This design was run with modified .lib files in place of the original ASAP7 PDK's. Gate delays, capacitances and power were changed (see the excerpt below), so these are not the results of the original ASAP7. The PDK's .lef, .gds and wire RC files are unchanged.

===== src/rtl/restador_pkg.sv =====
`default_nettype none
// ============================================================================
// restador_pkg : shared types and operand unpacking for restador_flotante_seq
// Revision 1.0
// ============================================================================
package restador_pkg;

  localparam int C_EXP_W  = 8;
  localparam int C_MAN_W  = 23;
  localparam int C_WORD_W = 1 + C_EXP_W + C_MAN_W;

  typedef enum logic [2:0] {
    IDLE      = 3'd0,
    ALIGN     = 3'd1,
    OPERATE   = 3'd2,
    NORMALIZE = 3'd3,
    DONE      = 3'd4
  } estado_t;

  typedef struct packed {
    logic               sign;
    logic [C_EXP_W-1:0] exp;
    logic [C_MAN_W:0]   sig;
  } operando_t;

  // Zero exponent (including denormals) collapses to a zero significand.
  function automatic operando_t unpack_op(input logic [C_WORD_W-1:0] w);
    operando_t u;
    u.sign = w[C_WORD_W-1];
    u.exp  = w[C_MAN_W +: C_EXP_W];
    u.sig  = (u.exp == '0) ? '0 : {1'b1, w[C_MAN_W-1:0]};
    return u;
  endfunction

endpackage
`default_nettype wire


===== src/rtl/comparador_magnitud.sv =====
`default_nettype none
// ============================================================================
// comparador_magnitud : orders two unpacked operands so X has |X| >= |Y|
// Revision 1.0
// ============================================================================
module comparador_magnitud
  import restador_pkg::*;
#(
  parameter int EXP_W = C_EXP_W,
  parameter int MAN_W = C_MAN_W
) (
  input  logic             i_sa,
  input  logic [EXP_W-1:0] i_ea,
  input  logic [MAN_W:0]   i_ma,
  input  logic             i_sb,
  input  logic [EXP_W-1:0] i_eb,
  input  logic [MAN_W:0]   i_mb,
  output logic             o_sx,
  output logic [EXP_W-1:0] o_ex,
  output logic [MAN_W:0]   o_mx,
  output logic             o_sy,
  output logic [MAN_W:0]   o_my,
  output logic [EXP_W-1:0] o_diff
);

  logic w_a_ge_b;

  assign w_a_ge_b = (i_ea > i_eb) || ((i_ea == i_eb) && (i_ma >= i_mb));

  always_comb begin
    o_sx   = i_sa;
    o_ex   = i_ea;
    o_mx   = i_ma;
    o_sy   = i_sb;
    o_my   = i_mb;
    o_diff = i_ea - i_eb;
    if (!w_a_ge_b) begin
      o_sx   = i_sb;
      o_ex   = i_eb;
      o_mx   = i_mb;
      o_sy   = i_sa;
      o_my   = i_ma;
      o_diff = i_eb - i_ea;
    end
  end

endmodule
`default_nettype wire


===== src/rtl/restador_flotante_seq.sv =====
`default_nettype none
// ============================================================================
// restador_flotante_seq : multi-cycle floating-point subtractor s = a - b
// Revision 1.0
// ============================================================================
module restador_flotante_seq
  import restador_pkg::*;
#(
  parameter int EXP_W = C_EXP_W,
  parameter int MAN_W = C_MAN_W
) (
  input  logic                 clk,
  input  logic                 rst_n,
  input  logic                 in_valid,
  output logic                 in_ready,
  input  logic [EXP_W+MAN_W:0] a,
  input  logic [EXP_W+MAN_W:0] b,
  output logic                 out_valid,
  input  logic                 out_ready,
  output logic [EXP_W+MAN_W:0] s,
  output logic                 exp_out
);

  localparam logic [EXP_W-1:0] C_ALIGN_LIM = EXP_W'(MAN_W + 1);

  estado_t r_state;
  estado_t w_next;

  logic                 w_sa, w_sb;
  logic [EXP_W-1:0]     w_ea, w_eb;
  logic [MAN_W:0]       w_ma, w_mb;
  logic                 w_sx, w_sy;
  logic [EXP_W-1:0]     w_ex, w_diff;
  logic [MAN_W:0]       w_mx, w_my;

  logic                 r_sign_x, r_sign_y;
  logic [EXP_W-1:0]     r_exp, r_diff;
  logic [MAN_W:0]       r_mx, r_my;
  logic [MAN_W+1:0]     r_sum;
  logic [EXP_W+MAN_W:0] r_s;
  logic                 r_exp_out;

  logic [EXP_W-1:0]     w_exp_inc;
  logic                 w_carry, w_hidden;

  generate
    if (EXP_W == C_EXP_W && MAN_W == C_MAN_W) begin : g_pkg_unpack
      operando_t w_ua, w_ub;
      assign w_ua = unpack_op(a);
      assign w_ub = unpack_op(b);
      assign w_sa = w_ua.sign;
      assign w_ea = w_ua.exp;
      assign w_ma = w_ua.sig;
      assign w_sb = w_ub.sign;
      assign w_eb = w_ub.exp;
      assign w_mb = w_ub.sig;
    end else begin : g_gen_unpack
      assign w_sa = a[EXP_W+MAN_W];
      assign w_ea = a[MAN_W +: EXP_W];
      assign w_ma = (w_ea == '0) ? '0 : {1'b1, a[MAN_W-1:0]};
      assign w_sb = b[EXP_W+MAN_W];
      assign w_eb = b[MAN_W +: EXP_W];
      assign w_mb = (w_eb == '0) ? '0 : {1'b1, b[MAN_W-1:0]};
    end
  endgenerate

  // Subtraction is addition of b with its sign flipped.
  comparador_magnitud #(
    .EXP_W (EXP_W),
    .MAN_W (MAN_W)
  ) u_cmp (
    .i_sa   (w_sa),
    .i_ea   (w_ea),
    .i_ma   (w_ma),
    .i_sb   (~w_sb),
    .i_eb   (w_eb),
    .i_mb   (w_mb),
    .o_sx   (w_sx),
    .o_ex   (w_ex),
    .o_mx   (w_mx),
    .o_sy   (w_sy),
    .o_my   (w_my),
    .o_diff (w_diff)
  );

  assign w_exp_inc = r_exp + EXP_W'(1);
  assign w_carry   = r_sum[MAN_W+1];
  assign w_hidden  = r_sum[MAN_W];

  assign in_ready  = (r_state == IDLE);
  assign out_valid = (r_state == DONE);
  assign s         = r_s;
  assign exp_out   = r_exp_out;

  always_ff @(posedge clk or negedge rst_n) begin
    if (!rst_n) begin
      r_state <= IDLE;
    end else begin
      r_state <= w_next;
    end
  end

  always_comb begin
    w_next = r_state;
    case (r_state)
      IDLE:      if (in_valid) w_next = ALIGN;
      ALIGN:     if (r_diff == '0) w_next = OPERATE;
      OPERATE:   w_next = NORMALIZE;
      NORMALIZE: begin
        if (r_sum == '0) begin
          w_next = DONE;
        end else if (w_carry) begin
          if (w_exp_inc == '1) w_next = DONE;
        end else if (w_hidden || (r_exp == EXP_W'(1))) begin
          w_next = DONE;
        end
      end
      DONE:      if (out_ready) w_next = IDLE;
      default:   w_next = IDLE;
    endcase
  end

  always_ff @(posedge clk or negedge rst_n) begin
    if (!rst_n) begin
      r_sign_x  <= 1'b0;
      r_sign_y  <= 1'b0;
      r_exp     <= '0;
      r_diff    <= '0;
      r_mx      <= '0;
      r_my      <= '0;
      r_sum     <= '0;
      r_s       <= '0;
      r_exp_out <= 1'b0;
    end else begin
      case (r_state)
        IDLE: begin
          if (in_valid) begin
            r_sign_x  <= w_sx;
            r_sign_y  <= w_sy;
            r_exp     <= w_ex;
            r_mx      <= w_mx;
            r_my      <= w_my;
            r_diff    <= w_diff;
            r_exp_out <= 1'b0;
          end
        end
        ALIGN: begin
          // Large gaps flush Y at once instead of shifting it out bit by bit.
          if (r_diff != '0) begin
            if (r_diff > C_ALIGN_LIM) begin
              r_my   <= '0;
              r_diff <= '0;
            end else begin
              r_my   <= r_my >> 1;
              r_diff <= r_diff - EXP_W'(1);
            end
          end
        end
        OPERATE: begin
          if (r_sign_x == r_sign_y) begin
            r_sum <= {1'b0, r_mx} + {1'b0, r_my};
          end else begin
            r_sum <= {1'b0, r_mx} - {1'b0, r_my};
          end
        end
        NORMALIZE: begin
          if (r_sum == '0) begin
            r_s <= '0;
          end else if (w_carry) begin
            r_sum <= r_sum >> 1;
            r_exp <= w_exp_inc;
            if (w_exp_inc == '1) begin
              r_exp_out <= 1'b1;
              r_s       <= {r_sign_x, {EXP_W{1'b1}}, {MAN_W{1'b0}}};
            end
          end else if (w_hidden) begin
            r_s <= {r_sign_x, r_exp, r_sum[MAN_W-1:0]};
          end else if (r_exp == EXP_W'(1)) begin
            r_s <= {r_sign_x, {(EXP_W+MAN_W){1'b0}}};
          end else begin
            r_sum <= r_sum << 1;
            r_exp <= r_exp - EXP_W'(1);
          end
        end
        default: ;
      endcase
    end
  end

endmodule
`default_nettype wire


===== config.mk =====
export PLATFORM = asap7
export DESIGN_NAME = restador_flotante_seq
export DESIGN_NICKNAME = d
export VERILOG_FILES = /design/src/rtl/restador_pkg.sv /design/src/rtl/comparador_magnitud.sv /design/src/rtl/restador_flotante_seq.sv
export SDC_FILE = /design/constraint.sdc
export NUM_CORES = 1
export LEC_CHECK = 0
export ABC_AREA = 1
export BUFFER_PORTS_ARGS = -buffer_cell BUFx4_ASAP7_75t_R
export CORE_MARGIN = 0.5
export CORE_UTILIZATION = 55
export CORNER = TC
export DETAILED_ROUTE_END_ITERATION = 16
export HOLD_SLACK_MARGIN = 10.0
export MAX_ROUTING_LAYER = M5
export PLACE_DENSITY = 0.8
export SYNTH_ARGS = -nofsm -noshare
export SYNTH_HDL_FRONTEND = slang
export SYNTH_SLANG_ARGS = --single-unit
export TC_NLDM_LIB_FILES = /design/modified/asap7sc7p5t_AO_RVT_TT_nldm_211120.lib /design/modified/asap7sc7p5t_INVBUF_RVT_TT_nldm_220122.lib /design/modified/asap7sc7p5t_OA_RVT_TT_nldm_211120.lib /design/modified/asap7sc7p5t_SIMPLE_RVT_TT_nldm_211120.lib /design/modified/asap7sc7p5t_SEQ_RVT_TT_nldm_220123.lib

===== constraint.sdc =====
# times in ps, capacitances in fF
create_clock -name clk -period 874 [get_ports clk]
set_clock_uncertainty 10 [all_clocks]
set_input_delay 174.8 -clock clk [delete_from_list [all_inputs] [get_ports clk]]
set_output_delay 174.8 -clock clk [all_outputs]
set_load 2 [all_outputs]

===== asap7_excerpts/config.mk =====
# Some lines of asap7/config.mk
# The design's config.mk overrides what is set with ?=.
export DONT_USE_CELLS          = *x1p*_ASAP7* *xp*_ASAP7*
export DONT_USE_CELLS          += SDF* ICG*
export MIN_ROUTING_LAYER       ?= M2
export MIN_CLK_ROUTING_LAYER   ?= M4
export MAX_ROUTING_LAYER       ?= M7

===== asap7_excerpts/tech.lef =====
# Some lines of asap7/lef/asap7_tech_1x_201209.lef
LAYER M2
  TYPE ROUTING ;
  DIRECTION HORIZONTAL ;
  WIDTH 0.018 ;
  PITCH 0.045 0.036 ;
END M2
LAYER M3
  TYPE ROUTING ;
  DIRECTION VERTICAL ;
  PITCH 0.036 ;
  WIDTH 0.018 ;
END M3
LAYER M4
  TYPE ROUTING ;
  DIRECTION HORIZONTAL ;
  PITCH 0.048 ;
  WIDTH 0.024 ;
END M4
LAYER M5
  TYPE ROUTING ;
  DIRECTION VERTICAL ;
  PITCH 0.048 ;
  WIDTH 0.024 ;
END M5
LAYER M6
  TYPE ROUTING ;
  DIRECTION HORIZONTAL ;
  PITCH 0.064 ;
  WIDTH 0.032 ;
END M6
LAYER M7
  TYPE ROUTING ;
  DIRECTION VERTICAL ;
  PITCH 0.064 ;
  WIDTH 0.032 ;
  TYPE ROUTING ;
  DIRECTION VERTICAL ;
END M7
# Some lines of asap7/lef/asap7sc7p5t_28_R_1x_220121a.lef
SITE asap7sc7p5t
  CLASS CORE ;
  SIZE 0.054 BY 0.270 ;
END asap7sc7p5t

===== asap7_excerpts/setRC.tcl =====
# Some lines of asap7/setRC.tcl
# Resistance in kohm and capacitance in fF, per um of wire. Final timing uses extracted values instead.
set_layer_rc -layer M2 -resistance 4.62311E-02 -capacitance 1.84542E-01
set_layer_rc -layer M3 -resistance 3.63251E-02 -capacitance 1.53955E-01
set_layer_rc -layer M4 -resistance 2.03083E-02 -capacitance 1.89434E-01
set_layer_rc -layer M5 -resistance 1.93005E-02 -capacitance 1.71593E-01
set_layer_rc -layer M6 -resistance 1.18619E-02 -capacitance 1.76146E-01
set_layer_rc -layer M7 -resistance 1.25311E-02 -capacitance 1.47030E-01
set_wire_rc -signal -resistance 3.23151E-02 -capacitance 1.73323E-01
set_wire_rc -clock -resistance 5.13971E-02 -capacitance 1.44549E-01

===== asap7_excerpts/modified/cells.lib =====
/* Modified .lib (not the original ASAP7 values) */
/* An excerpt, not the whole library; the values are the modified ones that the flow read. Cells:
   for some kinds of gate, the type with the most instances after synthesis of run 1. It also covers
   part of the worst setup path after layout of run 1. Delay tables are given for some arcs of that
   path, cut to the rows and columns near its slews and loads. Of an arc's conditions, only those
   that set its delay on the path are kept. Further tables are examples, with their first few index
   points only. All files have the units and conditions of the first. Everything else is left out.
   */
/* /design/modified/asap7sc7p5t_AO_RVT_TT_nldm_211120.lib (modified) */
library (asap7sc7p5t_AO_RVT_TT_nldm_211120) {
  delay_model : table_lookup;
  capacitive_load_unit (1,ff);
  leakage_power_unit : "1pW";
  time_unit : "1ps";
  voltage_unit : "1V";
  nom_voltage : 0.7;
  lu_table_template (delay_template_7x7_x1) {
    variable_1 : input_net_transition;
    variable_2 : total_output_net_capacitance;
  }
  cell (AO21x1_ASAP7_75t_R) {
    area : 0.08748;
    leakage_power () {
      value : 94.6397;
    }
    pin (Y) {
      direction : output;
      function : "(A1 * A2) + (B)";
      timing () {
        related_pin : "A1";
        timing_sense : positive_unate;
        timing_type : combinational;
        cell_rise (delay_template_7x7_x1) {
          index_1 ("5, 10, 20");
          index_2 ("0.72, 1.44, 2.88");
          values ( \
            "18.3431, 21.9433, 28.4854", \
            "19.5619, 23.1604, 29.6965", \
            "21.8008, 25.4031, 31.9525" \
          );
        }
      }
    }
    pin (A1) {
      direction : input;
      capacitance : 0.656109;
      rise_capacitance : 0.656109;
      fall_capacitance : 0.646025;
    }
    pin (A2) {
      direction : input;
      capacitance : 0.672624;
      rise_capacitance : 0.672624;
      fall_capacitance : 0.67214;
    }
    pin (B) {
      direction : input;
      capacitance : 0.67347;
      rise_capacitance : 0.666122;
      fall_capacitance : 0.67347;
    }
  }
}
/* /design/modified/asap7sc7p5t_INVBUF_RVT_TT_nldm_220122.lib (modified) */
library (asap7sc7p5t_INVBUF_RVT_TT_nldm_211120) {
  lu_table_template (delay_template_7x7_x1) {
    variable_1 : input_net_transition;
    variable_2 : total_output_net_capacitance;
  }
  cell (BUFx2_ASAP7_75t_R) {
    area : 0.0729;
    leakage_power () {
      value : 107.777;
    }
    pin (Y) {
      direction : output;
      function : "A";
    }
    pin (A) {
      direction : input;
      capacitance : 0.59305;
      rise_capacitance : 0.59305;
      fall_capacitance : 0.592995;
    }
  }
  cell (BUFx4_ASAP7_75t_R) {
    area : 0.10206;
    pin (Y) {
      direction : output;
      function : "A";
      timing () {
        related_pin : "A";
        timing_sense : positive_unate;
        timing_type : combinational;
        cell_rise (delay_template_7x7_x1) {
          index_1 ("5, 10");
          index_2 ("2.88, 5.76");
          values ( \
            "29.4608, 34.2035", \
            "31.5069, 36.458" \
          );
        }
      }
    }
    pin (A) {
      direction : input;
      capacitance : 0.598014;
      rise_capacitance : 0.598014;
      fall_capacitance : 0.597839;
    }
  }
  cell (INVx1_ASAP7_75t_R) {
    area : 0.04374;
    leakage_power () {
      value : 25.5794;
    }
    pin (Y) {
      direction : output;
      function : "!A";
    }
    pin (A) {
      direction : input;
      capacitance : 0.750113;
      rise_capacitance : 0.750113;
      fall_capacitance : 0.749773;
    }
  }
  cell (INVx2_ASAP7_75t_R) {
    area : 0.05832;
    pin (Y) {
      direction : output;
      function : "!A";
      timing () {
        related_pin : "A";
        timing_sense : negative_unate;
        timing_type : combinational;
        cell_fall (delay_template_7x7_x1) {
          index_1 ("20, 40");
          index_2 ("2.88, 5.76, 11.52");
          values ( \
            "9.08418, 12.6747, 19.2004", \
            "12.0923, 16.962, 24.3342" \
          );
        }
      }
    }
    pin (A) {
      direction : input;
      capacitance : 1.4433;
      rise_capacitance : 1.4433;
      fall_capacitance : 1.44185;
    }
  }
}
/* /design/modified/asap7sc7p5t_OA_RVT_TT_nldm_211120.lib (modified) */
library (asap7sc7p5t_OA_RVT_TT_nldm_211120) {
  lu_table_template (delay_template_7x7_x1) {
    variable_1 : input_net_transition;
    variable_2 : total_output_net_capacitance;
  }
  cell (OA21x2_ASAP7_75t_R) {
    area : 0.10206;
    leakage_power () {
      value : 170.709;
    }
    pin (Y) {
      direction : output;
      function : "(A1 * B) + (A2 * B)";
    }
    pin (A1) {
      direction : input;
      capacitance : 0.560231;
      rise_capacitance : 0.552616;
      fall_capacitance : 0.560231;
    }
    pin (A2) {
      direction : input;
      capacitance : 0.59074;
      rise_capacitance : 0.589763;
      fall_capacitance : 0.59074;
    }
    pin (B) {
      direction : input;
      capacitance : 0.578381;
      rise_capacitance : 0.578381;
      fall_capacitance : 0.570762;
    }
  }
  cell (OAI22x1_ASAP7_75t_R) {
    area : 0.1458;
    pin (Y) {
      direction : output;
      function : "(!A1 * !A2) + (!B1 * !B2)";
      timing () {
        related_pin : "A2";
        timing_sense : negative_unate;
        timing_type : combinational;
        when : "(!A1 * B1 * !B2)";
        cell_rise (delay_template_7x7_x1) {
          index_1 ("20, 40, 80");
          index_2 ("0.72, 1.44, 2.88");
          values ( \
            "17.3271, 21.0471, 27.9083", \
            "22.2313, 27.2849, 35.6274", \
            "29.2436, 35.767, 46.8589" \
          );
        }
      }
    }
    pin (A1) {
      direction : input;
      capacitance : 1.08097;
      rise_capacitance : 1.06476;
      fall_capacitance : 1.08097;
    }
    pin (A2) {
      direction : input;
      capacitance : 1.22028;
      rise_capacitance : 1.22028;
      fall_capacitance : 1.21835;
    }
    pin (B1) {
      direction : input;
      capacitance : 0.988535;
      rise_capacitance : 0.98684;
      fall_capacitance : 0.988535;
    }
    pin (B2) {
      direction : input;
      capacitance : 1.13301;
      rise_capacitance : 1.13301;
      fall_capacitance : 1.11736;
    }
  }
}
/* /design/modified/asap7sc7p5t_SIMPLE_RVT_TT_nldm_211120.lib (modified) */
library (asap7sc7p5t_SIMPLE_RVT_TT_nldm_211120) {
  lu_table_template (delay_template_7x7_x1) {
    variable_1 : input_net_transition;
    variable_2 : total_output_net_capacitance;
  }
  power_lut_template (power_template_7x7_x1) {
    variable_1 : input_transition_time;
    variable_2 : total_output_net_capacitance;
  }
  cell (AND2x2_ASAP7_75t_R) {
    area : 0.08748;
    leakage_power () {
      value : 119.829;
    }
    pin (Y) {
      direction : output;
      function : "(A * B)";
      timing () {
        related_pin : "A";
        timing_sense : positive_unate;
        timing_type : combinational;
        cell_fall (delay_template_7x7_x1) {
          index_1 ("5, 10, 20, 40");
          index_2 ("1.44, 2.88");
          values ( \
            "14.9939, 17.3429", \
            "16.2938, 18.7153", \
            "19.0647, 21.3986", \
            "24.0451, 26.4463" \
          );
        }
      }
      internal_power () {
        related_pin : "B";
        rise_power (power_template_7x7_x1) {
          index_1 ("5, 10");
          index_2 ("1.44, 2.88, 5.76");
          values ( \
            "0.190856, 0.199496, 0.208344", \
            "0.187169, 0.195715, 0.204765" \
          );
        }
      }
    }
    pin (A) {
      direction : input;
      capacitance : 0.507492;
      rise_capacitance : 0.507492;
      fall_capacitance : 0.493608;
    }
    pin (B) {
      direction : input;
      capacitance : 0.552638;
      rise_capacitance : 0.552326;
      fall_capacitance : 0.552638;
    }
  }
  cell (MAJx2_ASAP7_75t_R) {
    area : 0.13122;
    leakage_power () {
      value : 157.313;
    }
    pin (Y) {
      direction : output;
      function : "(A * B) + (A * C) + (B * C)";
      timing () {
        related_pin : "A";
        timing_sense : positive_unate;
        timing_type : combinational;
        cell_rise (delay_template_7x7_x1) {
          index_1 ("5, 10");
          index_2 ("1.44, 2.88, 5.76");
          values ( \
            "27.0401, 31.8382, 39.9852", \
            "28.8807, 33.6693, 41.8159" \
          );
        }
      }
    }
    pin (A) {
      direction : input;
      capacitance : 0.567737;
      rise_capacitance : 0.567391;
      fall_capacitance : 0.567737;
    }
    pin (B) {
      direction : input;
      capacitance : 1.07132;
      rise_capacitance : 1.06283;
      fall_capacitance : 1.07132;
    }
    pin (C) {
      direction : input;
      capacitance : 0.91106;
      rise_capacitance : 0.91106;
      fall_capacitance : 0.910269;
    }
  }
  cell (NAND2x1_ASAP7_75t_R) {
    area : 0.08748;
    leakage_power () {
      value : 51.0919;
    }
    pin (Y) {
      direction : output;
      function : "(!A) + (!B)";
      internal_power () {
        related_pin : "B";
        rise_power (power_template_7x7_x1) {
          index_1 ("5, 10, 20");
          index_2 ("0.72, 1.44");
          values ( \
            "0.157055, 0.163302", \
            "0.150876, 0.155771", \
            "0.144764, 0.148488" \
          );
        }
      }
    }
    pin (A) {
      direction : input;
      capacitance : 1.0694;
      rise_capacitance : 1.0694;
      fall_capacitance : 1.03029;
    }
    pin (B) {
      direction : input;
      capacitance : 1.06956;
      rise_capacitance : 1.06795;
      fall_capacitance : 1.06956;
    }
  }
  cell (NAND3x1_ASAP7_75t_R) {
    area : 0.16038;
    pin (Y) {
      direction : output;
      function : "(!A) + (!B) + (!C)";
      timing () {
        related_pin : "B";
        timing_sense : negative_unate;
        timing_type : combinational;
        cell_fall (delay_template_7x7_x1) {
          index_1 ("5, 10, 20");
          index_2 ("0.72, 1.44, 2.88");
          values ( \
            "6.25241, 7.76467, 10.7568", \
            "7.25307, 8.79031, 11.7937", \
            "8.65075, 10.4294, 13.6306" \
          );
        }
      }
    }
    pin (A) {
      direction : input;
      capacitance : 1.39707;
      rise_capacitance : 1.39589;
      fall_capacitance : 1.39707;
    }
    pin (B) {
      direction : input;
      capacitance : 1.36116;
      rise_capacitance : 1.36116;
      fall_capacitance : 1.30374;
    }
    pin (C) {
      direction : input;
      capacitance : 1.30464;
      rise_capacitance : 1.30464;
      fall_capacitance : 1.24181;
    }
  }
  cell (NOR2x1_ASAP7_75t_R) {
    area : 0.08748;
    leakage_power () {
      value : 68.1121;
    }
    pin (Y) {
      direction : output;
      function : "(!A * !B)";
      timing () {
        related_pin : "B";
        timing_sense : negative_unate;
        timing_type : combinational;
        cell_fall (delay_template_7x7_x1) {
          index_1 ("80, 160, 320");
          index_2 ("0.72, 1.44");
          values ( \
            "25.0336, 32.191", \
            "33.4492, 43.2157", \
            "45.0935, 58.3845" \
          );
        }
      }
    }
    pin (A) {
      direction : input;
      capacitance : 1.05143;
      rise_capacitance : 1.01193;
      fall_capacitance : 1.05143;
    }
    pin (B) {
      direction : input;
      capacitance : 1.06804;
      rise_capacitance : 1.06804;
      fall_capacitance : 1.06545;
    }
  }
  cell (OR2x2_ASAP7_75t_R) {
    area : 0.08748;
    leakage_power () {
      value : 123.153;
    }
    pin (Y) {
      direction : output;
      function : "(A) + (B)";
      timing () {
        related_pin : "A";
        timing_sense : positive_unate;
        timing_type : combinational;
        cell_rise (delay_template_7x7_x1) {
          index_1 ("5, 10, 20");
          index_2 ("1.44, 2.88, 5.76");
          values ( \
            "22.8019, 26.9597, 34.3974", \
            "24.9761, 29.1535, 36.5946", \
            "29.126, 33.2495, 40.6876" \
          );
        }
      }
    }
    pin (A) {
      direction : input;
      capacitance : 0.496583;
      rise_capacitance : 0.485549;
      fall_capacitance : 0.496583;
    }
    pin (B) {
      direction : input;
      capacitance : 0.510349;
      rise_capacitance : 0.510349;
      fall_capacitance : 0.509168;
    }
  }
  cell (TIEHIx1_ASAP7_75t_R) {
    area : 0.04374;
    leakage_power () {
      value : 0.745308;
    }
    pin (H) {
      direction : output;
      function : "1";
    }
  }
  cell (XNOR2x2_ASAP7_75t_R) {
    area : 0.16038;
    pin (Y) {
      direction : output;
      function : "(A * B) + (!A * !B)";
      timing () {
        related_pin : "A";
        timing_sense : positive_unate;
        timing_type : combinational;
        when : "B";
        cell_fall (delay_template_7x7_x1) {
          index_1 ("20, 40, 80, 160");
          index_2 ("1.44, 2.88");
          values ( \
            "26.4308, 29.5806", \
            "30.5979, 33.702", \
            "37.1994, 40.4996", \
            "46.6153, 50.1475" \
          );
        }
      }
    }
    pin (A) {
      direction : input;
      capacitance : 1.23527;
      rise_capacitance : 1.22986;
      fall_capacitance : 1.23527;
    }
    pin (B) {
      direction : input;
      capacitance : 1.19424;
      rise_capacitance : 1.19424;
      fall_capacitance : 1.06143;
    }
  }
  cell (XOR2x2_ASAP7_75t_R) {
    area : 0.16038;
    leakage_power () {
      value : 193.829;
    }
    pin (Y) {
      direction : output;
      function : "(A * !B) + (!A * B)";
    }
    pin (A) {
      direction : input;
      capacitance : 1.16946;
      rise_capacitance : 1.06572;
      fall_capacitance : 1.16946;
    }
    pin (B) {
      direction : input;
      capacitance : 1.23448;
      rise_capacitance : 1.23448;
      fall_capacitance : 1.22471;
    }
  }
}
/* /design/modified/asap7sc7p5t_SEQ_RVT_TT_nldm_220123.lib (modified) */
library (asap7sc7p5t_SEQ_RVT_TT_nldm_220123) {
  lu_table_template (delay_template_7x7) {
    variable_1 : input_net_transition;
    variable_2 : total_output_net_capacitance;
  }
  power_lut_template (passive_power_template_7x1) {
    variable_1 : input_transition_time;
  }
  cell (DFFASRHQNx1_ASAP7_75t_R) {
    area : 0.37908;
    leakage_power () {
      value : 291.441;
    }
    pin (QN) {
      direction : output;
      function : "IQN";
      timing () {
        related_pin : "CLK";
        timing_sense : non_unate;
        timing_type : rising_edge;
        cell_rise (delay_template_7x7) {
          index_1 ("5, 10");
          index_2 ("0.72, 1.44, 2.88");
          values ( \
            "61.0303, 67.2024, 77.3519", \
            "63.0827, 69.2528, 79.4092" \
          );
        }
      }
    }
    pin (CLK) {
      direction : input;
      capacitance : 0.657317;
      rise_capacitance : 0.657317;
      fall_capacitance : 0.654756;
      internal_power () {
        when : "(!D * !RESETN * !SETN * !QN)";
        rise_power (passive_power_template_7x1) {
          index_1 ("5, 10");
          values ( \
            "0.224292, 0.221851" \
          );
        }
      }
    }
    pin (D) {
      direction : input;
      capacitance : 0.797584;
      rise_capacitance : 0.797584;
      fall_capacitance : 0.793432;
    }
    pin (RESETN) {
      direction : input;
      capacitance : 1.0505;
      rise_capacitance : 1.0505;
      fall_capacitance : 1.047;
    }
    pin (SETN) {
      direction : input;
      capacitance : 1.53282;
      rise_capacitance : 1.52968;
      fall_capacitance : 1.53282;
    }
    ff (IQN,IQNN) {
      clear : "!SETN";
      clocked_on : "CLK";
      next_state : "!D";
      preset : "!RESETN";
    }
  }
}

(results with the modified .lib)
# ---- The excerpt's cells in the synthesized netlist of run 1
# cell count total_area_um2
set synth_cells_by_type {}
lappend synth_cells_by_type {NAND2x1 354 30.968}
lappend synth_cells_by_type {INVx1 222 9.710}
lappend synth_cells_by_type {AND2x2 158 13.822}
lappend synth_cells_by_type {DFFASRHQNx1 127 48.143}
lappend synth_cells_by_type {AO21x1 115 10.060}
lappend synth_cells_by_type {NAND3x1 102 16.359}
lappend synth_cells_by_type {BUFx2 66 4.811}
lappend synth_cells_by_type {OA21x2 46 4.695}
lappend synth_cells_by_type {XOR2x2 34 5.453}
lappend synth_cells_by_type {NOR2x1 28 2.449}
lappend synth_cells_by_type {OAI22x1 26 3.791}
lappend synth_cells_by_type {XNOR2x2 16 2.566}
lappend synth_cells_by_type {OR2x2 5 0.437}
lappend synth_cells_by_type {MAJx2 3 0.394}
lappend synth_cells_by_type {INVx2 3 0.175}
lappend synth_cells_by_type {BUFx4 1 0.102}
lappend synth_cells_by_type {TIEHIx1 1 0.044}
lappend synth_cells_by_type {{types not in the excerpt (24)} 325 36.581}
lappend synth_cells_by_type {total 1632 190.561}

# ---- Slew, load and delay along the final worst setup path of run 1
# Extracted parasitics: loads include the wires, and delays are computed at the effective capacitance, not at the whole load.
dict set report layout_path_start {
  path_kind {in2reg}
  port_arrival_ps 174.8
}
# cell arc edge_in_out wire_delay_in_ps input_slew_ps fanout load_cap_fF arc_delay_ps
set layout_arcs {}
lappend layout_arcs {BUFx4 {A -> Y} {rise -> rise} 0.0 0.1 4 4.08 29.3}
lappend layout_arcs {INVx2 {A -> Y} {rise -> fall} 0.3 20.2 4 3.85 10.2}
lappend layout_arcs {AND2x2 {A -> Y} {fall -> fall} 0.3 12.5 1 0.57 15.5}
lappend layout_arcs {AND2x2 {B -> Y} {fall -> fall} 0.0 5.3 1 2.04 15.2}
lappend layout_arcs {NAND2x2 {A -> Y} {fall -> rise} 0.2 9.1 38 46.88 62.4}
lappend layout_arcs {NAND2x1 {B -> Y} {rise -> fall} 24.6 189.2 5 5.40 41.8}
lappend layout_arcs {XNOR2x2 {A -> Y} {fall -> fall} 0.3 55.4 1 0.58 31.2}
lappend layout_arcs {AND2x2 {A -> Y} {fall -> fall} 0.0 8.4 1 0.55 14.4}
lappend layout_arcs {AND2x2 {A -> Y} {fall -> fall} 0.0 5.3 1 0.59 13.7}
lappend layout_arcs {AND2x2 {B -> Y} {fall -> fall} 0.0 5.4 3 3.61 17.6}
lappend layout_arcs {NAND2x1 {A -> Y} {fall -> rise} 0.2 13.1 1 1.51 12.2}
lappend layout_arcs {NAND3x1 {B -> Y} {rise -> fall} 0.2 15.2 2 1.93 10.6}
lappend layout_arcs {OAI21x1 {A2 -> Y} {fall -> rise} 0.2 14.2 2 2.33 22.5}
lappend layout_arcs {BUFx3 {A -> Y} {rise -> rise} 0.2 33.0 41 45.64 95.6}
lappend layout_arcs {NOR2x1 {B -> Y} {rise -> fall} 20.4 195.3 1 1.34 45.0}
lappend layout_arcs {OAI22x1 {A2 -> Y} {fall -> rise} 0.1 51.7 1 1.01 26.5}
dict set report layout_capture {
  t_arrival_ps 685.8
  required_time_ps 939.9
  setup_slack_ps 254.2
}

(results with the modified .lib)
==> flow_summary.toml, run 1 <==
[power]
p_clk_share_pct = 8.7
pwr-share-seq_pct = 16.3
swShare_pct = 54.1
pwr-share-comb_pct = 74.9
powerDensity_nw_per_um2 = 10400
power.total_uw = 2200
p_leak_uw = 0.111
p_switching_uw = 1190
p_int_uw = 1010
ir_worst_vdd_v = 0.00360

[floorplan]
rows = 68
start_util_pct = 56.0
dieHeight_microns = 19.6
core_area_sq_um = 340
die_w_microns = 19.6
io_pins = 103
die_area_sq_um = 385

[critical_path]
critPathBufInv = 3
regToRegSetupSlack_ps = 288
end_kind = "flip-flop"
worst-path-max-fanout = 41
cpPeakStageDelay_ps = 96
critPathLaunchType = "input pin"
cp.arrival_ps = 686
reg2reg_to = "r_sum[3]"
reg2regPathDepth = 10
path_cells = "BUFx4 -> INVx2 -> AND2x2 -> AND2x2 -> NAND2x2 -> NAND2x1 -> XNOR2x2 -> AND2x2 -> AND2x2 -> AND2x2 -> NAND2x1 -> NAND3x1 -> OAI21x1 -> BUFx3 -> NOR2x1 -> OAI22x1"
path_common_cell = "AND2x2"
critPathTopFamily = "simple AND/OR/NAND/NOR gates"
worstSetupPathType = "in -> reg"
worstPathRequired_ps = 940
r2r-start = "r_state[0]"
crit_cells = 16
crit_slowest_cell = "BUFx3"

[synthesis]
synth_area_leaders = "DFFASRHQNx1 25%, NAND2x1 16%, NAND3x1 8.6%"
ys_types = 41
ys_seq_elements = 127
synth.yosys.warnings = 1
synth-async-reset-ratio_pct = 100
avgSynthCellArea_sq_um = 0.117
synth-main-ff-cell = "DFFASRHQNx1"
yosysSeqAreaShare_pct = 25.3
synth_top_area_cell = "DFFASRHQNx1"
synth_top_area_share_pct = 25.3
syn_area_sq_um = 191
syn_inst = 1632

[cts]
cts_tree = "built"
clockBufferDepth = 2
cts-htree-levels = 4
cts.sinks = 127
insertion_delay_ps = 117
ctsResizeCount = 0
postCtsHoldBufs = 0
postCtsSetupBuffers = 0
clockRootBuffer = "BUFx4"
cts_buffers = 17
clkTransAtPathRegs_ps = 25

[timing]
fin_crit_sh_pct = 70.9
setup_viol = 0
max_slew.worst_pin.slew_ps = 253
finalHoldViolations = 0
grt_setup_unrepaired = "no"
fmax_ghz = 1.61
slew_headroom_pct = 20.9
fin_crit_ps = 620
final_max_slew_viol_count = 0
worst_hold_slack_ps = 50.3
fin_setup_tns_ps = 0

[global_routing]
globalRouteTotalUtil_pct = 15.6
grt_pass1_vias = 12600
grt_pass1_wl_microns = 6100
gr-total-overflow = 0
grt_max_degree = 72

[placement]
gp_congestion = 0.629
dpl_cell_area_sq_um = 204
numPlacedInstances = 1924
post-dp-hpwl_microns = 2900
io_buffers = 102

[hold_path]
hp-class = "in -> async"

[detailed_routing]
drtPass1Iterations = 4
wirelength_microns = 3720
avgRoutedWirePerCell_microns = 1.90
antenna_left = 0
m4_length_microns = 361
vias = 13900
wl_m2_microns = 1470
route.m3.wl_microns = 1840
drt_iter0_markers = 293
vias_per_cell = 7.12
drc = 0

[final_layout]
nNetsFinal = 1876
drive_gt1_share_pct = 23.6
n_antenna_cell = 0
layout.cells.non_filler = 1956
syn_to_final_growth_pct = 10.8
final_cell_area_sq_um = 211

[job]
cap_violations = 0

[status]
status = "finished clean"
## through the flow
step	util, %	setup WS [ps]
finish	62.1	254
global route	62.1	250
CTS	62.1	268
detailed placement	60.0	148
global placement	60.0	155
floorplan	-	311
## power groups by stage
stage	clock network, uW	registers, uW	logic [uW]
finish	192	359	1650
global route	199	366	1730
CTS	193	358	1650
detailed placement	0	363	1650
global placement	0	360	1630
floorplan	0	329	1510
## worst reg2reg max path, stage by stage, from the launching register on
cell and delay [ps]:
DFFASRHQNx1 98, INVx1 27, AND3x1 48, BUFx3 83
NAND2x1 30, AND3x1 53, INVx1 36, BUFx3 88
AO21x1 45, AO21x1 19, OA21x2 26
## cells in the mapped netlist (2+ instances only)
cell type      n
AND5x1         3
OAI22x1       26
AOI22x1       21
BUFx6f         2
AND3x1       106
NOR2x1        28
AO22x1         4
BUFx2         66
OR3x1          5
OR2x2          5
AND4x1        33
BUFx3          7
NAND2x2        3
NOR2x2        10
OA22x2         2
NAND3x1      102
OAI21x1       35
NAND2x1      354
AND2x2       158
AO221x1        5
OR4x1          2
BUFx12f        6
MAJx2          3
AOI21x1       50
DFFASRHQNx1  127
AO32x1        22
AND2x4         2
INVx2          3
OA21x2        46
INVx1        222
XNOR2x2       16
AOI211x1       2
XOR2x2        34
AO21x1       115
## cell families after synthesis
family / after synthesis / synth area share, %
and+or+nand+nor: 812 / 42.0
AOI/OAI and AO/OA: 330 / 19.1
buffers and inverters: 308 / 9.13
DFF: 127 / 25.3
xor gates and xnor gates: 50 / 4.21
adders and majority gates: 4 / 0.314
other: 1 / 0.0230
## per-layer routing
layer  track usage, %  share of wire, %  up-vias
M7                  -                 0        -
M6                  -                 0        0
M1                  -                 -     5557
M2               30.4                40     7490
M3               24.2                49      833
M5               1.83               1.3        0
M4               1.86               9.7       53
## state kept, by name, indices dropped and copies added (netlist names)
name,count
exp_out,1
r_sign_y,1
r_mx,24
r_diff,8
r_state,3
r_sign_x,1
r_my,24
r_exp,8
s,32
r_sum,25
## layout by cell type, fill, tap and decap left out, drive strengths merged, types with 4 or more instances in the layout
cell type  synthesis  layout
OA21              46      46
AOI21             50      50
AND4              33      33
INV              225     231
NAND3            102     102
XOR2              34      34
BUF               83     131
AO21             115     115
AO22               4       4
TIEHI              1     127
DFFASRHQN        127     127
OAI22             26      26
OAI21             35      35
AO221              5       5
OR3                5       5
OR2                5       5
CKINVDC            0       8
NAND2            357     357
NOR2              38      38
AO32              22      22
AND2             160     160
AND3             107     107
AOI22             21      21
XNOR2             16      16
## final cells by class
type                       instances  area (sq um)
inverter                         225          9.89
fill                            1830           129
clock buffer                      18          3.81
timing repair buffer             113          11.5
tap                              136          3.97
sequential                       127          48.1
multi-input combinational       1196           125
clock inverter                    14          3.32
tie                              127          5.55
## worst max path at each step
stage                     to  slack [ps]  start
floorplan           r_exp[6]         311  b[24]
global placement    r_exp[2]         155  a[29]
detailed placement  r_exp[0]         148  a[29]
CTS                 r_mx[13]         268  a[29]
global route        r_mx[13]         250  a[29]
finish              r_sign_x         254  a[29]
Power figures use the tool's default switching activity.
==> inputs of run 2 (changes only) <==
ABC_AREA = 0   (was 1)
clock period = 640 ps   (was 874 ps; I/O delays follow)
(results with the modified .lib)
==> run 2 against run 1 <==
Effect of this change:
- final area rose by 1.3%
- non-clock buffer count is 95 higher
- flip-flop and latch count unchanged
- die area shrank 1.5%
- critical path depth decreased by 3
- hold slack got worse by 26 ps
- via count rose by 10%
- critical endpoint is now r_sum[12]
- largest power group unchanged
==> flow_summary.toml, run 2 <==
[hold_path]
hp-class = "in -> async"

[synthesis]
synth_top_area_cell = "DFFASRHQNx1"
synth.yosys.warnings = 1
ys_types = 43
synth-main-ff-cell = "DFFASRHQNx1"
synth_area_leaders = "DFFASRHQNx1 26%, OA21x2 5.1%, OA211x2 4.9%"
synth-async-reset-ratio_pct = 100
syn_area_sq_um = 187
syn_inst = 1489
ys_seq_elements = 127
synth_common_cells = "148 x INVx1, 127 x DFFASRHQNx1, 104 x OR3x1"
avgSynthCellArea_sq_um = 0.126
post-synth-top-count-cell = "INVx1"
yosysSeqAreaShare_pct = 25.7
synth_top_area_share_pct = 25.7

[timing]
max_slew.worst_pin.slew_ps = 196
fin_setup_tns_ps = 0
slew_headroom_pct = 38.8
finalHoldViolations = 0
fin_crit_sh_pct = 96.2
fmax_ghz = 1.62
fin_crit_ps = 616
setup_viol = 0
grt_setup_unrepaired = "no"
final_max_slew_viol_count = 0
worst_slack_ps = 24.2

[detailed_routing]
wirelength_microns = 4180
avgRoutedWirePerCell_microns = 2.23
vias = 15400
drc = 0
route.m3.wl_microns = 2120
antenna_left = 0
drtPass1Iterations = 4
wl_m2_microns = 1550
drt_iter0_markers = 455
vias_per_cell = 8.23
m4_length_microns = 450

[placement]
dpl_cell_area_sq_um = 207
io_buffers = 102
post-dp-hpwl_microns = 3260
pre_cts_slack_ps = -58.1
gp_congestion = 0.659

[job]
cap_violations = 0

[power]
ir_worst_vdd_v = 0.00587
powerDensity_nw_per_um2 = 14100
power.total_uw = 3020
p_leak_uw = 0.136

[floorplan]
io_pins = 103
die_w_microns = 19.5
rows = 68
die_area_sq_um = 379
dieHeight_microns = 19.5
core_area_sq_um = 338
start_util_pct = 55.5

[final_layout]
syn_to_final_growth_pct = 14.1
layout_common_cells = "148 x INVx1, 127 x DFFASRHQNx1, 127 x TIEHIx1"
largest_reg_flops = 32
nNetsFinal = 1790
final_cell_area_sq_um = 214
final_common_cell = "INVx1"
drive_gt1_share_pct = 36.5
n_antenna_cell = 0

[critical_path]
crit_cells = 13
critPathLaunchType = "flip-flop"
crit_slowest_cell = "DFFASRHQNx1"
cp.arrival_ps = 694
cpPeakStageDelay_ps = 97
worstPathRequired_ps = 718
critPathTopFamily = "compound AO/OA/AOI/OAI gates"
worst-path-max-fanout = 4
worstSetupPathType = "reg -> reg"
path_cells = "XOR2x2 -> AND2x2 -> XNOR2x2 -> FAx1 -> OR2x2 -> OA31x2 -> AO211x2 -> OAI21x1 -> AO221x2 -> AO32x1 -> OR3x1 -> OA211x2 -> AOI21x1"
regToRegSetupSlack_ps = 24
end_kind = "flip-flop"
critPathBufInv = 0
reg2regPathDepth = 13

[global_routing]
grt_pass1_wl_microns = 6750
gr-total-overflow = 0
globalRouteTotalUtil_pct = 17.3
grt_pass1_vias = 13500
grt_max_degree = 51

[cts]
insertion_delay_ps = 117
clockBufferDepth = 2
cts-htree-levels = 4
clkTransAtPathRegs_ps = 26
clockRootBuffer = "BUFx4"
cts_tree = "built"
cts_buffers = 17
cts.sinks = 127

[status]
status = "finished clean"
## run 2: cell count changes in the layout (fill, tap and decap cells not counted), sizes merged, moves of 78 or more
cell | before | now
AND2 | 160 | 47
OR3 | 5 | 104
NAND3 | 102 | 8
OA211 | 1 | 79
BUF | 131 | 229
NAND2 | 357 | 50
## run 2: timing repair
| item | 4_1_cts | 5_1_grt |
|---|---|---|
| hold buffers | 1 | 0 |
| endpoints found under the hold margin | 8 | 0 |
| setup endpoints to repair | 0 | 1 |
| gates resized for setup | 0 | 0 |
| setup buffers | 0 | 2 |
## run 2: cell type report
class                           count  area (sq um)
Clock buffer                       21          4.77
Clock inverter                     11          2.06
Fill cell                        1763           124
Inverter                          148          6.47
Multi-Input combinational cell   1092           122
Sequential cell                   127          48.1
Tap cell                          136          3.97
Tie cell                          127          5.55
Timing Repair Buffer              208          20.7
## run 2: layer usage
layer | vias to the layer above | part of all wire (%) | GRT usage [%]
M7 | - | 0 | -
M6 | 0 | 0 | -
M5 | 0 | 1.4 | 1.89
M4 | 65 | 11 | 2.18
M3 | 1072 | 51 | 27.1
M2 | 8442 | 37 | 33.6
M1 | 5814 | - | -
## run 2: path summary, 6_finish.rpt
kind                           start          to
setup / recovery            r_sign_x   r_sum[12]
hold / removal                 rst_n    r_mx[18]
setup reg to reg            r_sign_x   r_sum[12]
hold reg to reg                 s[5]        s[5]
max in group asynchronous      rst_n       s[27]
min in group clk           out_ready  r_state[2]
## run 2: cells by family after synthesis
kind of cell	count (synthesis)	synth area share, %
adder cells (fa/ha/maj)	19	1.37
AND/OR/NAND/NOR	474	24.0
buffers and inverters	269	9.07
flip-flops	127	25.7
other	1	0.0233
AO/OA/AOI/OAI	533	34.2
XOR/XNOR	66	5.65
## run 2: where the power goes
| group | total, uW | leakage [uW] | internal [uW] | switching [uW] |
|---|---|---|---|---|
| clock network | 264 | 0.00656 | 118 | 146 |
| logic | 2250 | 0.107 | 1050 | 1200 |
| registers | 499 | 0.0224 | 327 | 172 |
## run 2: worst register-to-register path: stages (launching register included)
cell and delay [ps]:
DFFASRHQNx1 97, XOR2x2 42, AND2x2 19, XNOR2x2 33
FAx1 43, OR2x2 43, OA31x2 34, AO211x2 36
OAI21x1 20, AO221x2 52, AO32x1 51, OR3x1 44
OA211x2 47, AOI21x1 18
## run 2: stage by stage
step / utilization, % / hold WS [ps] / instances
finish: 63.3 / 23.9 / 1870
global route: 63.3 / 19.9 / 1870
global placement: 61.2 / 60.2 / 1835
floorplan: - / 58.2 / 1615
CTS: 63.2 / 28.0 / 1868
detailed placement: 61.2 / 60.7 / 1835
==> inputs of run 3 (changes only) <==
clock period = 695 ps   (was 640 ps; I/O delays follow)
(results with the modified .lib)
==> run 3 against run 2 <==
Effect of this change:
- critical path type unchanged
- utilization fell by 0.81 points
- via count shrank 0.33%
- final area fell by 1.3%
- non-clock buffer count fell by 37
- maximum frequency decreased by 5.7%
- largest power group unchanged
- global-route usage is 0.16 points lower
- critical endpoint is now r_sum[21]
- highest routed layer unchanged
==> flow_summary.toml, run 3 (same netlist as run 2, synthesis figures left out) <==
[detailed_routing]
vias_per_cell = 8.37
avgRoutedWirePerCell_microns = 2.27
vias = 15300
antenna_left = 0
drt_iter0_markers = 541
drtPass1Iterations = 5
wirelength_microns = 4170
drc = 0

[global_routing]
gr-total-overflow = 0
grt_max_degree = 54
globalRouteTotalUtil_pct = 17.2
grt_pass1_wl_microns = 6670
grt_pass1_vias = 13300

[critical_path]
regToRegSetupSlack_ps = 42
path_cells = "XNOR2x2 -> BUFx3 -> AOI211x1 -> NOR3x1 -> OR4x1 -> OA211x2 -> OA211x2 -> AO21x1 -> OR4x1 -> AO22x1"
critPathTopFamily = "compound AO/OA/AOI/OAI gates"
cp.arrival_ps = 745
reg2regPathDepth = 10
startpoint = "r_sign_x"
critPathLaunchType = "flip-flop"
worst-path-max-fanout = 31
crit_slowest_cell = "DFFASRHQNx1"
end_kind = "flip-flop"
critPathBufInv = 1
reg2reg_to = "r_sum[21]"
cpPeakStageDelay_ps = 103
worstSetupPathType = "reg -> reg"
worstPathRequired_ps = 787
r2r-start = "r_sign_x"
crit_cells = 10

[placement]
dpl_cell_area_sq_um = 204
post-dp-hpwl_microns = 3210
io_buffers = 102
gp_congestion = 0.656

[final_layout]
n_antenna_cell = 0
final_common_cell = "INVx1"
nNetsFinal = 1753
layout_common_cells = "148 x INVx1, 127 x DFFASRHQNx1, 127 x TIEHIx1"
fin_util_pct = 62.5
drive_gt1_share_pct = 35.0
final_cell_area_sq_um = 211
largest_reg_flops = 32
syn_to_final_growth_pct = 12.7

[hold_path]
hp-class = "in -> async"

[power]
ir_worst_vdd_v = 0.00462
power.total_uw = 2750
p_leak_uw = 0.131
powerDensity_nw_per_um2 = 13000

[floorplan]
die_area_sq_um = 379
rows = 68
dieHeight_microns = 19.5
io_pins = 103
start_util_pct = 55.5
die_w_microns = 19.5
core_area_sq_um = 338

[timing]
worst_hold_slack_ps = 37.9
max_slew.worst_pin.slew_ps = 208
final_max_slew_viol_count = 0
fin_crit_sh_pct = 93.9
finalHoldViolations = 0
fmax_ghz = 1.53
grt_setup_unrepaired = "no"
slew_headroom_pct = 34.9
fin_crit_ps = 653
fin_setup_tns_ps = 0
setup_viol = 0

[cts]
cts.sinks = 127
clkTransAtPathRegs_ps = 27
postCtsSetupBuffers = 0
insertion_delay_ps = 119
clockBufferDepth = 2
cts_buffers = 17
cts_tree = "built"
ctsResizeCount = 0
clockRootBuffer = "BUFx4"
cts-htree-levels = 4

[job]
cap_violations = 0

[status]
status = "finished clean"
run 3: cell types whose count changed in the layout (fill, tap and decap cells not counted), moves of 2 or more:
cell          delta
BUFx24           -2
BUFx3           -34
BUFx6f           -4
CKINVDCx6p67     +3
CKINVDCx8        +3
INVx6            -2
run 3: worst max-delay path by stage:
stage | to | slack [ps]
detailed placement | r_mx[16] | -22
floorplan | r_mx[15] | 19
finish | r_sum[21] | 42
global placement | r_mx[20] | -18
CTS | r_sum[21] | 53
global route | r_sum[21] | 30
run 3: worst register-to-register path, stage delays in order (launching register included):
cell         delay, ps
DFFASRHQNx1        103
XNOR2x2             71
BUFx3               80
AOI211x1            42
NOR3x1              53
OR4x1               77
OA211x2             53
OA211x2             39
AO21x1              25
OR4x1               49
AO22x1              35
run 3: routing by layer:
metal  global-route usage [%]  wire length [microns]
M3                       26.5                   2100
M2                       33.5                   1570
M5                       2.18                     62
M6                          -                      0
M4                       2.08                    438
M7                          -                      0
run 3: through the flow:
step	worst slack, ps	std cells
after floorplan	19.3	1615
after global placement	-17.8	1800
after detailed placement	-22.1	1800
after CTS	52.6	1832
after global routing	29.9	1833
final	42.1	1833
run 3: final cells by class:
type | instances | area (sq um)
Fill cell | 1775 | 127
Multi-Input combinational cell | 1092 | 122
Sequential cell | 127 | 48.1
Timing Repair Buffer | 171 | 17.2
Inverter | 148 | 6.47
Tie cell | 127 | 5.55
Tap cell | 136 | 3.97
Clock buffer | 18 | 3.81
Clock inverter | 14 | 3.79
run 3: timing repair:
action	4_1_cts	5_1_grt
hold buffers	0	1
endpoints found under the setup margin	0	0
endpoints found under the hold margin	0	8
run 3: report_power, final:
part	leakage (uW)	internal, uW	switching (uW)
registers	0.0224	301	171
logic	0.103	953	1080
clock network	0.00580	93.4	149
total	0.131	1350	1400
